File: config.mk
export PLATFORM = asap7
export DESIGN_NAME = instruction_dispatch_unit_flat
export DESIGN_NICKNAME = d
export VERILOG_FILES = /design/src/rtl/instruction_dispatch_unit_if.sv /design/src/rtl/instruction_dispatch_unit.sv /design/src/flat_wrapper.sv
export SDC_FILE = /design/constraint.sdc
export NUM_CORES = 1
export LEC_CHECK = 0
export ABC_AREA = 1
export ABC_CLOCK_PERIOD_IN_PS = 330
export CAP_MARGIN = 10
export CORE_MARGIN = 1.5
export CORE_UTILIZATION = 55
export CORNER = BC
export CTS_BUF_LIST = BUFx16f_ASAP7_75t_R
export DETAILED_ROUTE_END_ITERATION = 8
export DONT_BUFFER_PORTS = 1
export PLACE_DENSITY = 0.77
export SETUP_SLACK_MARGIN = 20.0
export SYNTH_ARGS = -nofsm -noshare
export SYNTH_HDL_FRONTEND = slang
export SYNTH_SLANG_ARGS = --single-unit
File: constraint.sdc
# times in ps, capacitances in fF
create_clock -name Clock -period 330 [get_ports Clock]
set_clock_uncertainty 10 [all_clocks]
set_input_delay 0 -clock Clock [delete_from_list [all_inputs] [get_ports Clock]]
set_output_delay 0 -clock Clock [all_outputs]
set_load 1 [all_outputs]
File: src/rtl/instruction_dispatch_unit_if.sv
// Fetch / operand-read / issue bus between the dispatch unit, the code ROM,
// the data RAM read ports and the execution FSM.
interface instruction_dispatch_unit_if #(
    parameter int OP_W    = 16,
    parameter int DADDR_W = 16,
    parameter int ROM_AW  = 16,
    parameter int ROW_W   = 96
);
    logic [ROM_AW-1:0]         oInstructionReadAddress;
    logic [OP_W+3*DADDR_W-1:0] iInstruction;
    logic [DADDR_W-1:0]        oDataReadAddress0;
    logic [DADDR_W-1:0]        oDataReadAddress1;
    logic [ROW_W-1:0]          iDataRead0;
    logic [ROW_W-1:0]          iDataRead1;
    logic                      oDecodeDone;
    logic [OP_W-1:0]           oOperation;
    logic [ROW_W-1:0]          oSource0;
    logic [ROW_W-1:0]          oSource1;
    logic [DADDR_W-1:0]        oDestination;
    logic                      iExeBusy;
    logic                      iResultReady;
    logic                      iJumpFlag;
    logic [ROM_AW-1:0]         iJumpIp;

    modport master (
        output oInstructionReadAddress, oDataReadAddress0, oDataReadAddress1,
               oDecodeDone, oOperation, oSource0, oSource1, oDestination,
        input  iInstruction, iDataRead0, iDataRead1,
               iExeBusy, iResultReady, iJumpFlag, iJumpIp
    );

    modport slave (
        input  oInstructionReadAddress, oDataReadAddress0, oDataReadAddress1,
               oDecodeDone, oOperation, oSource0, oSource1, oDestination,
        output iInstruction, iDataRead0, iDataRead1,
               iExeBusy, iResultReady, iJumpFlag, iJumpIp
    );
endinterface

File: src/rtl/instruction_dispatch_unit.sv
// Instruction front-end: fetch from code ROM, decode, read two operand rows
// from data RAM, issue with a one-cycle strobe, then advance or branch the IP.

module idu_operand_lane #(
    parameter int ROW_W = 96
) (
    input  logic             Clock,
    input  logic             Reset,
    input  logic             load,
    input  logic [ROW_W-1:0] rd_row,
    output logic [ROW_W-1:0] row
);
    logic [ROW_W-1:0] row_q;

    always_ff @(posedge Clock) begin
        if (Reset)     row_q <= '0;
        else if (load) row_q <= rd_row;
    end

    // RAM data is only valid in the issue cycle, so it is forwarded while the
    // strobe is high and held from the register afterwards.
    assign row = load ? rd_row : row_q;
endmodule

module instruction_dispatch_unit #(
    parameter int              OP_W      = 16,
    parameter int              DADDR_W   = 16,
    parameter int              ROM_AW    = 16,
    parameter int              ROW_W     = 96,
    parameter logic [OP_W-1:0] RETURN_OP = '0
) (
    input  logic                        Clock,
    input  logic                        Reset,
    input  logic                        iEnable,
    input  logic [ROM_AW-1:0]           iInitialIp,
    instruction_dispatch_unit_if.master bus,
    output logic [ROM_AW-1:0]           oCurrentIp,
    output logic                        oBusy,
    output logic                        oDone
);
    localparam int NUM_LANES = 2;

    typedef enum logic [2:0] {
        S_IDLE, S_FETCH, S_DECODE, S_READ, S_ISSUE, S_WAIT_EXE
    } state_t;

    state_t                             state_q, state_d;
    logic [ROM_AW-1:0]                  ip_q, ip_d;
    logic [OP_W-1:0]                    op_q, oper_q;
    logic [DADDR_W-1:0]                 dest_q, odest_q;
    logic [NUM_LANES-1:0][DADDR_W-1:0]  src_addr_q;
    logic [NUM_LANES-1:0][ROW_W-1:0]    rd_row, src_row;
    logic                               issue_fire;
    logic                               is_return;

    assign is_return = (op_q == RETURN_OP);

    // State register
    always_ff @(posedge Clock) begin
        if (Reset) begin
            state_q <= S_IDLE;
            ip_q    <= '0;
        end else begin
            state_q <= state_d;
            ip_q    <= ip_d;
        end
    end

    // Next-state and IP update
    always_comb begin
        state_d = state_q;
        ip_d    = ip_q;
        case (state_q)
            S_IDLE: begin
                if (iEnable) begin
                    state_d = S_FETCH;
                    ip_d    = iInitialIp;
                end
            end
            S_FETCH:  state_d = S_DECODE;
            S_DECODE: state_d = S_READ;
            S_READ:   state_d = S_ISSUE;
            S_ISSUE: begin
                if (!bus.iExeBusy) state_d = S_WAIT_EXE;
            end
            S_WAIT_EXE: begin
                if (bus.iResultReady) begin
                    if (is_return) begin
                        state_d = S_IDLE;
                    end else if (bus.iJumpFlag) begin
                        state_d = S_FETCH;
                        ip_d    = bus.iJumpIp;
                    end else begin
                        state_d = S_FETCH;
                        ip_d    = ip_q + 1'b1;
                    end
                end
            end
            default: state_d = S_IDLE;
        endcase
    end

    // Strobes are qualified with Reset so a reset cycle never issues or retires.
    always_comb begin
        oBusy      = (state_q != S_IDLE);
        issue_fire = (state_q == S_ISSUE) && !bus.iExeBusy && !Reset;
        oDone      = (state_q == S_WAIT_EXE) && bus.iResultReady && is_return && !Reset;
    end

    always_ff @(posedge Clock) begin
        if (Reset) begin
            op_q       <= '0;
            dest_q     <= '0;
            src_addr_q <= '0;
            oper_q     <= '0;
            odest_q    <= '0;
        end else begin
            if (state_q == S_DECODE) {op_q, dest_q, src_addr_q} <= bus.iInstruction;
            if (issue_fire) begin
                oper_q  <= op_q;
                odest_q <= dest_q;
            end
        end
    end

    assign rd_row = {bus.iDataRead1, bus.iDataRead0};

    genvar g;
    generate
        for (g = 0; g < NUM_LANES; g++) begin : g_lane
            idu_operand_lane #(.ROW_W(ROW_W)) u_lane (
                .Clock  (Clock),
                .Reset  (Reset),
                .load   (issue_fire),
                .rd_row (rd_row[g]),
                .row    (src_row[g])
            );
        end
    endgenerate

    assign bus.oInstructionReadAddress = ip_q;
    assign bus.oDataReadAddress0       = src_addr_q[0];
    assign bus.oDataReadAddress1       = src_addr_q[1];
    assign bus.oDecodeDone             = issue_fire;
    assign bus.oOperation              = issue_fire ? op_q : oper_q;
    assign bus.oDestination            = issue_fire ? dest_q : odest_q;
    assign bus.oSource0                = src_row[0];
    assign bus.oSource1                = src_row[1];
    assign oCurrentIp                  = ip_q;
endmodule
File: src/flat_wrapper.sv
// flat-port wrapper written by rule: the top's interface ports become plain ports
module instruction_dispatch_unit_flat 
#(
    parameter int              OP_W      = 16,
    parameter int              DADDR_W   = 16,
    parameter int              ROM_AW    = 16,
    parameter int              ROW_W     = 96,
    parameter logic [OP_W-1:0] RETURN_OP = '0
)
  (Clock, Reset, iEnable, iInitialIp, oCurrentIp, oBusy, oDone, bus_oInstructionReadAddress, bus_oDataReadAddress0, bus_oDataReadAddress1, bus_oDecodeDone, bus_oOperation, bus_oSource0, bus_oSource1, bus_oDestination, bus_iInstruction, bus_iDataRead0, bus_iDataRead1, bus_iExeBusy, bus_iResultReady, bus_iJumpFlag, bus_iJumpIp);
  instruction_dispatch_unit_if #(.OP_W(OP_W), .DADDR_W(DADDR_W), .ROM_AW(ROM_AW), .ROW_W(ROW_W)) bus_i ();
  input  logic Clock;
  input  logic Reset;
  input  logic iEnable;
  input  logic [ROM_AW-1:0] iInitialIp;
  output logic [ROM_AW-1:0] oCurrentIp;
  output logic oBusy;
  output logic oDone;
  output wire logic [$bits(bus_i.oInstructionReadAddress)-1:0] bus_oInstructionReadAddress;
  output wire logic [$bits(bus_i.oDataReadAddress0)-1:0] bus_oDataReadAddress0;
  output wire logic [$bits(bus_i.oDataReadAddress1)-1:0] bus_oDataReadAddress1;
  output wire logic [$bits(bus_i.oDecodeDone)-1:0] bus_oDecodeDone;
  output wire logic [$bits(bus_i.oOperation)-1:0] bus_oOperation;
  output wire logic [$bits(bus_i.oSource0)-1:0] bus_oSource0;
  output wire logic [$bits(bus_i.oSource1)-1:0] bus_oSource1;
  output wire logic [$bits(bus_i.oDestination)-1:0] bus_oDestination;
  input wire logic [$bits(bus_i.iInstruction)-1:0] bus_iInstruction;
  input wire logic [$bits(bus_i.iDataRead0)-1:0] bus_iDataRead0;
  input wire logic [$bits(bus_i.iDataRead1)-1:0] bus_iDataRead1;
  input wire logic [$bits(bus_i.iExeBusy)-1:0] bus_iExeBusy;
  input wire logic [$bits(bus_i.iResultReady)-1:0] bus_iResultReady;
  input wire logic [$bits(bus_i.iJumpFlag)-1:0] bus_iJumpFlag;
  input wire logic [$bits(bus_i.iJumpIp)-1:0] bus_iJumpIp;
  assign bus_oInstructionReadAddress = bus_i.oInstructionReadAddress;
  assign bus_oDataReadAddress0 = bus_i.oDataReadAddress0;
  assign bus_oDataReadAddress1 = bus_i.oDataReadAddress1;
  assign bus_oDecodeDone = bus_i.oDecodeDone;
  assign bus_oOperation = bus_i.oOperation;
  assign bus_oSource0 = bus_i.oSource0;
  assign bus_oSource1 = bus_i.oSource1;
  assign bus_oDestination = bus_i.oDestination;
  assign bus_i.iInstruction = bus_iInstruction;
  assign bus_i.iDataRead0 = bus_iDataRead0;
  assign bus_i.iDataRead1 = bus_iDataRead1;
  assign bus_i.iExeBusy = bus_iExeBusy;
  assign bus_i.iResultReady = bus_iResultReady;
  assign bus_i.iJumpFlag = bus_iJumpFlag;
  assign bus_i.iJumpIp = bus_iJumpIp;
  instruction_dispatch_unit #(.OP_W(OP_W), .DADDR_W(DADDR_W), .ROM_AW(ROM_AW), .ROW_W(ROW_W), .RETURN_OP(RETURN_OP)) u_core (.Clock(Clock), .Reset(Reset), .iEnable(iEnable), .iInitialIp(iInitialIp), .bus(bus_i), .oCurrentIp(oCurrentIp), .oBusy(oBusy), .oDone(oDone));
endmodule
==> results.cfg, run 1 <==
[status]
outcome = complete, but fails checks
violations = hold timing, setup timing

[clocking]
htree_levels = 1
clkTransAtPathRegs_ps = 20
cts.sink_count = 307
cts_tree = done
numCtsBuffers = 16
cts_setup_buffers = 0
cts_root_buf = BUFx16f
clock_latency_ps = 56
cts_buffer_depth = 3

[die]
num_io_pins = 585
fp.dieW_um = 21.9
dieArea_um2 = 479
rows = 69
dieHeight_um = 21.9
initial_core_util_pct = 55.9
core-area_um2 = 351

[timing]
worst_slack_ps = -19.6
worst_pin_slew_ps = 221
holdWs_ps = -46.6
fmax_mhz = 2860
max_slew_margin_pct = 30.8
hold_violations = 274
period_needed_ps = 350
rsz0062_at_grt = yes
finalSetupViolations = 86
finalCritPeriodShare_pct = 106
maxSlewViolCount = 0

[yosys]
synthArstFlopShare_pct = 0
synth.avg_cell_area_um2 = 0.133
yosysTopAreaCell = DFFHQNx1
ys_ff_latch = 307
ys_top_cells_by_area = DFFHQNx1, AND2x2, NOR2x1, AO21x2, NAND2x1
synth_area_um2 = 196
yosysWarnings = 1
ys.flop_type = DFFHQNx1
syn_nets = 1768
syn_inst = 1474
synth_top_area_share_pct = 45.6
synth_seq_area_share_pct = 45.6
synth.distinct_cells = 30

[power]
cellLeakagePower_nw = 190
netSwitchingFraction_pct = 32.5
seqPwrFrac_pct = 42.5
intPower_mw = 3.06
combPwrFrac_pct = 35.7
power.density_mw_per_mm2 = 17100
switching_power_mw = 1.47
peakVddDrop_uv = 6560
pwr-share-clk_pct = 21.8

[placement]
pre_cts_slack_ps = 54.0
gp_congestion = 0.583
port_buffers = 0
dp_hpwl_um = 3620
placed_cells = 1643

[setup_path]
cp_max_fo = 94
end_kind = primary output
worst_setup_path_start_kind = flop
path_class = flop to primary output
arrival_ps = 340
worstPathRequired_ps = 320

[routing]
drt_iter0_markers = 372
wire_per_inst_um = 2.65
first_pass_iters = 6
wl_um = 6380
vias = 17100
remaining_drc_errors = 0
viasPerCell = 7.08
postRouteAntennaNets = 0

[layout]
final_nets = 2558
multi_input_area_um2 = 93.1
regArea_um2 = 89.5
n_fill_cell = 1170
area_delta_synth_final_pct = 34.7
drive_gt1_share_pct = 60.7
stdcell_count = 2412
antennaDiodeCount = 0

[global_route]
use_m3_pct = 23.5
grt_max_degree = 93
busiest_layer = M2
overflow = 0
m2_usage_pct = 23.5
grt_pass1_vias = 13600
grt_pass1_wl_um = 7610
grtUsagem4_pct = 7.84
grt.total_usage_pct = 12.2

[worst_hold_path]
holdCritPathClass = input port to flop

[flow_run]
drv_cap = 0
[metrics by stage]
| step | utilization, % | power [mW] | cell area, um2 | TNS (ps) |
|---|---|---|---|---|
| detailed placement | 58.0 | 3.17 | 204 | 0 |
| floorplan | - | 3.04 | 196 | 0 |
| CTS | 66.7 | 4.33 | 234 | 0 |
| finish | 75.3 | 4.53 | 265 | -1081 |
| global route | 75.3 | 4.63 | 265 | -1301 |
| global placement | 58.0 | 3.16 | 204 | 0 |
[critical path: stages (launching register included)]
cell,delay (ps)
DFFHQNx2,54
AND3x4,28
NAND2x2,17
INVx11,19
BUFx4f,52
NOR2x1,11
AO21x1,16
BUFx3,14
[cell usage in the layout, fill, tap and decap left out, types with 3 or more instances in the layout]
cell type,count
BUFx4f,3
AOI21x1,57
AND2x2,268
OA21x2,15
AO21x2,102
BUFx3,137
BUFx2,739
BUFx16f,17
NOR2x1,221
AOI22x1,3
OA211x2,65
AND3x1,3
DFFHQNx1,306
BUFx6f,9
INVx1,59
BUFx12f,5
INVx2,9
AO21x1,103
OAI21x1,31
NAND2x1,105
[Yosys cell counts, types with 15 or more instances]
master and instances:
DFFHQNx1 307, AND2x2 268, NOR2x1 221, NAND2x1 106, AO21x1 103, AO21x2 102, BUFx2 79, OA211x2 65
INVx1 58, AOI21x1 57, OAI21x1 31, OA21x2 15
[layout make-up]
type	count	area share (%)
tap	138	1.52
sequential	307	33.8
timing repair buffer	893	26.0
inverter	62	1.12
multi-input combinational	984	35.2
clock buffer	17	2.06
clock inverter	11	0.259
[kinds of logic (layout without fill, tap and decap cells)]
group | after synthesis | after routing | synth area share [%]
compound gates | 378 | 378 | 20.1
buf+inv | 183 | 983 | 7.05
xor+xnor | 2 | 2 | 0.163
flops | 307 | 307 | 45.6
simple gates | 604 | 604 | 27.1
[path summary, 6_finish.rpt]
| path | depth (start not counted) | start | slack (ps) | endpoint |
|---|---|---|---|---|
| setup / recovery | 7 | u_core.state_q[0]$_SDFFE_PP0P_ | -20 | bus_oSource1[22] |
| setup reg to reg | 9 | u_core.state_q[0]$_SDFFE_PP0P_ | 0.2 | u_core.g_lane[1].u_lane.row_q[22]$_SDFF_PP0_ |
| hold reg to reg | 2 | u_core.dest_q[14]$_SDFFE_PP0P_ | 43 | u_core.odest_q[14]$_SDFF_PP0_ |
| hold / removal | 2 | bus_iDataRead1[78] | -47 | u_core.g_lane[1].u_lane.row_q[78]$_SDFF_PP0_ |
[flip-flops by register name, indices dropped and copies added (netlist names)]
signal and cells:
u_core.bus.oInstructionReadAddress 16, u_core.op_q 16, u_core.g_lane.u_lane.row_q 192, u_core.oper_q 16
u_core.bus.oDataReadAddress0 16, u_core.odest_q 16, u_core.bus.oDataReadAddress1 16, u_core.dest_q 16
u_core.state_q 3
[repair_timing]
item / in CTS / in global routing
setup endpoints to repair: 0 / 144
hold endpoints to repair: 290 / 275
resized for setup: 0 / 14
hold buffers: 336 / 403
[routing by layer]
metal / vias to the layer above / wire length [um]
M1: 6284 / -
M2: 8694 / 1830
M3: 1693 / 3050
M4: 409 / 1030
M5: 0 / 464
M6: 0 / 0
M7: - / 0
[power groups by stage]
stage / combinational, mW / sequential [mW] / clock, mW
after global routing: 1.68 / 1.93 / 1.02
final: 1.62 / 1.93 / 0.985
after floorplan: 1.10 / 1.95 / 0
after global placement: 1.19 / 1.97 / 0
after CTS: 1.43 / 1.92 / 0.980
after detailed placement: 1.20 / 1.97 / 0
Power figures use the tool's default switching activity.
==> run 2, diff against run 1 <==
--- a/config.mk
+++ b/config.mk
@@ -16,6 +16,9 @@
 export DONT_BUFFER_PORTS = 1
 export PLACE_DENSITY = 0.77
 export SETUP_SLACK_MARGIN = 20.0
+export SKIP_CTS_REPAIR_TIMING = 1
 export SYNTH_ARGS = -nofsm -noshare
 export SYNTH_HDL_FRONTEND = slang
+export SYNTH_HIERARCHICAL = 1
+export SYNTH_MINIMUM_KEEP_SIZE = 0
 export SYNTH_SLANG_ARGS = --single-unit
==> run 2 against run 1 <==
Compared with the run above: the run ends with hold timing, slew limit unresolved; core utilization down 12 points; setup slack better by 35 ps; final area up 1.8%; sequential share of layout area down 0.59 points; via count down 3.9%; clock-buffer cell count up 2; flip-flop and latch count unchanged; largest cell class unchanged; largest power group unchanged.
==> results.cfg, run 2 <==
[status]
outcome = complete, but fails checks
violations = hold timing, slew limit

[timing]
maxSlewViolCount = 57
finalSetupTns_ps = 0
rsz0062_at_grt = no
max_slew_margin_pct = -35.0
fmax_mhz = 3180
hold_violations = 277
finalCritPeriodShare_pct = 95.3
holdWs_ps = -63.9
finalSetupViolations = 0
worst_pin_slew_ps = 432
period_needed_ps = 314

[layout]
final_common_cell = NAND2x1
stdcell_count = 2416
area_delta_synth_final_pct = 14.2
drive_gt1_share_pct = 32.4
antennaDiodeCount = 0
largest_reg_flops = 192
final_nets = 2548
final_cell_mix = NAND2x1, BUFx2, DFFHQNx1
regMostFlops = u_core/g_lane.u_lane/row_q

[yosys]
syn_inst = 1922
synth_area_um2 = 236
synthAdderAreaFrac_pct = 0
yosysWarnings = 35
synth_comb_area_leader = simple AND/OR/NAND/NOR gates
synth.distinct_cells = 28
post-synth-top-count-cell = NAND2x1
synthXorXnorAreaFrac_pct = 0.204
synth_seq_area_share_pct = 38.0
ys_ff_latch = 307
synth-simple-area-share_pct = 30.9
synthArstFlopShare_pct = 0
ys.flop_type = DFFHQNx1
syn_nets = 2216
synth.avg_cell_area_um2 = 0.123
ys_top_cells_by_count = NAND2x1, DFFHQNx1, INVx1
yosysTopAreaCell = DFFHQNx1
ys_top_cells_by_area = DFFHQNx1, NAND2x1, AOI21x1, OA21x2, INVx1
synth_compound_area_share_pct = 20.2
synth_top_area_share_pct = 38.0

[power]
seqPwrFrac_pct = 49.2
cellLeakagePower_nw = 183
power.density_mw_per_mm2 = 11700
combPwrFrac_pct = 17.5
pwr-share-clk_pct = 33.3
switching_power_mw = 0.866
intPower_mw = 2.30
peakVddDrop_uv = 5960
netSwitchingFraction_pct = 27.4

[clocking]
htree_levels = 1
cts_buffer_depth = 3
numCtsBuffers = 17
cts.sink_count = 307
cts_root_buf = BUFx16f
cts_tree = done
clock_latency_ps = 58
clkTransAtPathRegs_ps = 18

[routing]
remaining_drc_errors = 0
wire_per_inst_um = 2.35
vias = 16400
drt_iter0_markers = 324
first_pass_iters = 4
wl_um = 5680
viasPerCell = 6.79
postRouteAntennaNets = 0

[setup_path]
crit_path_frequent_cell = NAND2x1
cp_slowest_cell = DFFHQNx2
reg2reg_depth = 8
crit_path_max_incr_delay_ps = 54
worst_setup_path_start_kind = flop
critPathBufInv = 2
crit_family = simple AND/OR/NAND/NOR gates
arrival_ps = 304
cp_max_fo = 52
path_cells = NAND2x1 -> OR4x1 -> INVx5 -> BUFx10 -> NAND2x1 -> NAND2x1
path_class = flop to primary output
worstPathRequired_ps = 320
cp.depth = 6
end_kind = primary output

[flow_run]
drv_cap = 0

[placement]
dp_hpwl_um = 4160
port_buffers = 0
gp_congestion = 0.587
placed_cells = 1978

[die]
core-area_um2 = 424
fp.dieW_um = 23.7
rows = 76
num_io_pins = 585
initial_core_util_pct = 55.6
dieArea_um2 = 562
dieHeight_um = 23.7

[global_route]
grt_pass1_wl_um = 7740
grt_max_degree = 111
grt.total_usage_pct = 10.8
overflow = 0
grt_pass1_vias = 13600

[worst_hold_path]
holdPathStages = 2
holdCritPathClass = input port to flop
-- run 2: area by class of cell --
type,instances,area [um2]
Clock buffer,19,6.09
Clock inverter,10,0.685
Fill cell,1882,155
Inverter,293,13.1
Multi-Input combinational cell,1199,121
Sequential cell,307,89.6
Tap cell,152,4.43
Timing Repair Buffer,436,34.3
-- run 2: final timing paths --
path,from,endpoint,slack (ps)
setup / recovery,u_core/state_q[0]$_SDFFE_PP0P_,bus_oSource0[95],16
hold / removal,bus_iDataRead1[24],u_core/g_lane[1].u_lane/row_q[24]$_SDFF_PP0_,-64
setup reg to reg,u_core/state_q[0]$_SDFFE_PP0P_,u_core/g_lane[0].u_lane/row_q[82]$_SDFF_PP0_,32
hold reg to reg,u_core/g_lane[1].u_lane/row_q[16]$_SDFF_PP0_,u_core/g_lane[1].u_lane/row_q[16]$_SDFF_PP0_,38
-- run 2: worst register-to-register path: cells and delay by family, from the launching register on --
kind | cells | stage delay [ps]
and+or+nand+nor | 3 | 122
DFF | 1 | 54
AOI/OAI and AO/OA | 1 | 9
buffers and inverters | 4 | 103
-- run 2: layer usage --
metal / up-vias / GRT usage, % / wire length, um
M1: 6475 / - / -
M2: 8429 / 20.8 / 1810
M3: 1152 / 19.5 / 2630
M4: 355 / 8.09 / 833
M5: 2 / 5.13 / 412
M6: 2 / 0 / 0
M7: - / 0 / 0
-- run 2: power by group through the flow --
stage | sequential [mW] | clock, mW | combinational (mW)
after floorplan | 1.60 | 0 | 0.432
after global placement | 1.60 | 0 | 0.404
after detailed placement | 1.60 | 0 | 0.438
after CTS | 1.56 | 1.06 | 0.439
after global routing | 1.56 | 1.10 | 0.578
final | 1.56 | 1.05 | 0.554
-- run 2: stage by stage --
step           area (um2)  setup slack (ps)  total power, mW  util [%]
3_5_place_dp          231              56.5             2.04      54.5
6_report              269              15.5             3.16      63.4
5_1_grt               269              18.0             3.23      63.4
3_3_place_gp          231              60.9             2.01      54.3
4_1_cts               238              5.51             3.05      56.1
2_1_floorplan         236              75.8             2.03         -
-- run 2: kinds of logic after synthesis --
family / after synthesis
compound gates: 434
simple gates: 762
flops: 307
xor+xnor: 3
buf+inv: 416
==> run 3, diff against run 2 <==
--- a/config.mk
+++ b/config.mk
@@ -8,7 +8,7 @@
 export ABC_AREA = 1
 export ABC_CLOCK_PERIOD_IN_PS = 330
 export CAP_MARGIN = 10
-export CORE_MARGIN = 1.5
+export CORE_MARGIN = 1
 export CORE_UTILIZATION = 55
 export CORNER = BC
 export CTS_BUF_LIST = BUFx16f_ASAP7_75t_R
@@ -19,6 +19,4 @@
 export SKIP_CTS_REPAIR_TIMING = 1
 export SYNTH_ARGS = -nofsm -noshare
 export SYNTH_HDL_FRONTEND = slang
-export SYNTH_HIERARCHICAL = 1
-export SYNTH_MINIMUM_KEEP_SIZE = 0
 export SYNTH_SLANG_ARGS = --single-unit
==> run 3 against run 2 <==
Compared with the run above: the run ends with hold timing unresolved; sequential power is 23% higher; core utilization increased by 3.1 points; non-clock buffer count is 38 higher; global-route usage grew 0.22 points; register-to-register slack improved by 16 ps; final area fell by 13%; via count decreased by 14%; setup slack gained 10 ps; critical path depth stayed put; die area decreased by 22%; fmax rose by 3.3%.
==> results.cfg, run 3 (synthesis results as in run 1) <==
[layout]
final_cell_mix = BUFx2, DFFHQNx1, AND2x2
final_common_cell = BUFx2
area_delta_synth_final_pct = 19.0
n_fill_cell = 1513
regMostFlops = u_core.g_lane.u_lane.row_q
antennaDiodeCount = 0
final_nets = 2139
largest_reg_flops = 192
drive_gt1_share_pct = 51.7

[clocking]
cts_buffer_depth = 3
clkTransAtPathRegs_ps = 15
cts_tree = done
htree_levels = 1
numCtsBuffers = 16
clock_latency_ps = 59
cts_root_buf = BUFx16f
cts.sink_count = 307

[routing]
wl_um = 4700
first_pass_iters = 4
postRouteAntennaNets = 0
remaining_drc_errors = 0
wire_per_inst_um = 2.36
drt_iter0_markers = 300
vias = 14100
viasPerCell = 7.09

[die]
dieArea_um2 = 437
core-area_um2 = 351
num_io_pins = 585
fp.dieW_um = 20.9
initial_core_util_pct = 55.9
rows = 69
dieHeight_um = 20.9

[flow_run]
drv_cap = 0

[setup_path]
arrival_ps = 294
worstPathRequired_ps = 320
end_kind = primary output
path_class = flop to primary output
cp_max_fo = 78
worst_setup_path_start_kind = flop

[global_route]
grt_pass1_vias = 11400
grt_max_degree = 85
grt.total_usage_pct = 11.0
overflow = 0
grt_pass1_wl_um = 6180

[power]
peakVddDrop_uv = 7100
power.density_mw_per_mm2 = 18800
cellLeakagePower_nw = 164

[timing]
fmax_mhz = 3290
rsz0062_at_grt = no
maxSlewViolCount = 0
finalCritPeriodShare_pct = 92.2
holdWs_ps = -51.8
max_slew_margin_pct = 52.6
hold_violations = 277
worst_slack_ps = 25.6
finalSetupViolations = 0
worst_pin_slew_ps = 152
finalSetupTns_ps = 0
period_needed_ps = 304

[placement]
port_buffers = 0
gp_congestion = 0.589
pre_cts_slack_ps = 77.2
dp_hpwl_um = 3210

[status]
violations = hold timing
outcome = complete, but fails checks

[worst_hold_path]
holdCritPathClass = input port to flop
run 3: where the power goes:
group | switching (mW) | internal [mW] | total, mW
combinational | 0.724 | 0.704 | 1.43
sequential | 0.167 | 1.75 | 1.92
clock | 0.499 | 0.537 | 1.04
total | 1.39 | 2.99 | 4.38
run 3: metrics by stage:
step	cells	power (mW)	instance area [um2]	hold slack, ps	util (%)
6_report	1993	4.38	234	-51.8	66.6
4_1_cts	1660	4.15	209	-74.3	59.7
3_5_place_dp	1632	3.15	203	-13.8	57.8
2_1_floorplan	1474	3.04	196	-15.3	-
5_1_grt	1993	4.49	234	-53.5	66.6
3_3_place_gp	1632	3.14	203	-14.1	57.8
run 3: worst paths after layout:
kind / slack, ps / start / endpoint / depth (start not counted)
max: 26 / u_core.state_q[0]$_SDFFE_PP0P_ / bus_oSource0[40] / 6
min reg2reg: 44 / u_core.op_q[4]$_SDFFE_PP0P_ / u_core.oper_q[4]$_SDFF_PP0_ / 2
max reg2reg: 48 / u_core.state_q[0]$_SDFFE_PP0P_ / u_core.g_lane[0].u_lane.row_q[53]$_SDFF_PP0_ / 9
min: -52 / bus_iJumpIp[12] / u_core.bus.oInstructionReadAddress[12]$_SDFFE_PP0P_ / 3
run 3: metal layers:
metal	track usage, %	part of all wire, %	vias up	routed length, um
M1	-	-	5446	-
M2	22.1	32	7226	1490
M3	18.6	43	1082	2040
M4	8.15	16	377	755
M5	6.04	8.8	4	414
M6	0	0	0	0
M7	0	0	-	0
run 3: worst max-delay path, stage by stage, from the launching register on:
cell	delay, ps
DFFHQNx1	53
AND3x4	31
NAND2x2	17
INVx11	20
BUFx6f	41
AO21x2	29
BUFx3	14
run 3: layout make-up:
class                      count  area, um2  area share, %
timing repair buffer         474       37.5           16.0
tap                          138       4.02           1.72
clock inverter                 9      0.598          0.256
multi-input combinational    984       93.1           39.8
inverter                      62       2.96           1.27
clock buffer                  19       6.09           2.61
sequential                   307       89.5           38.3
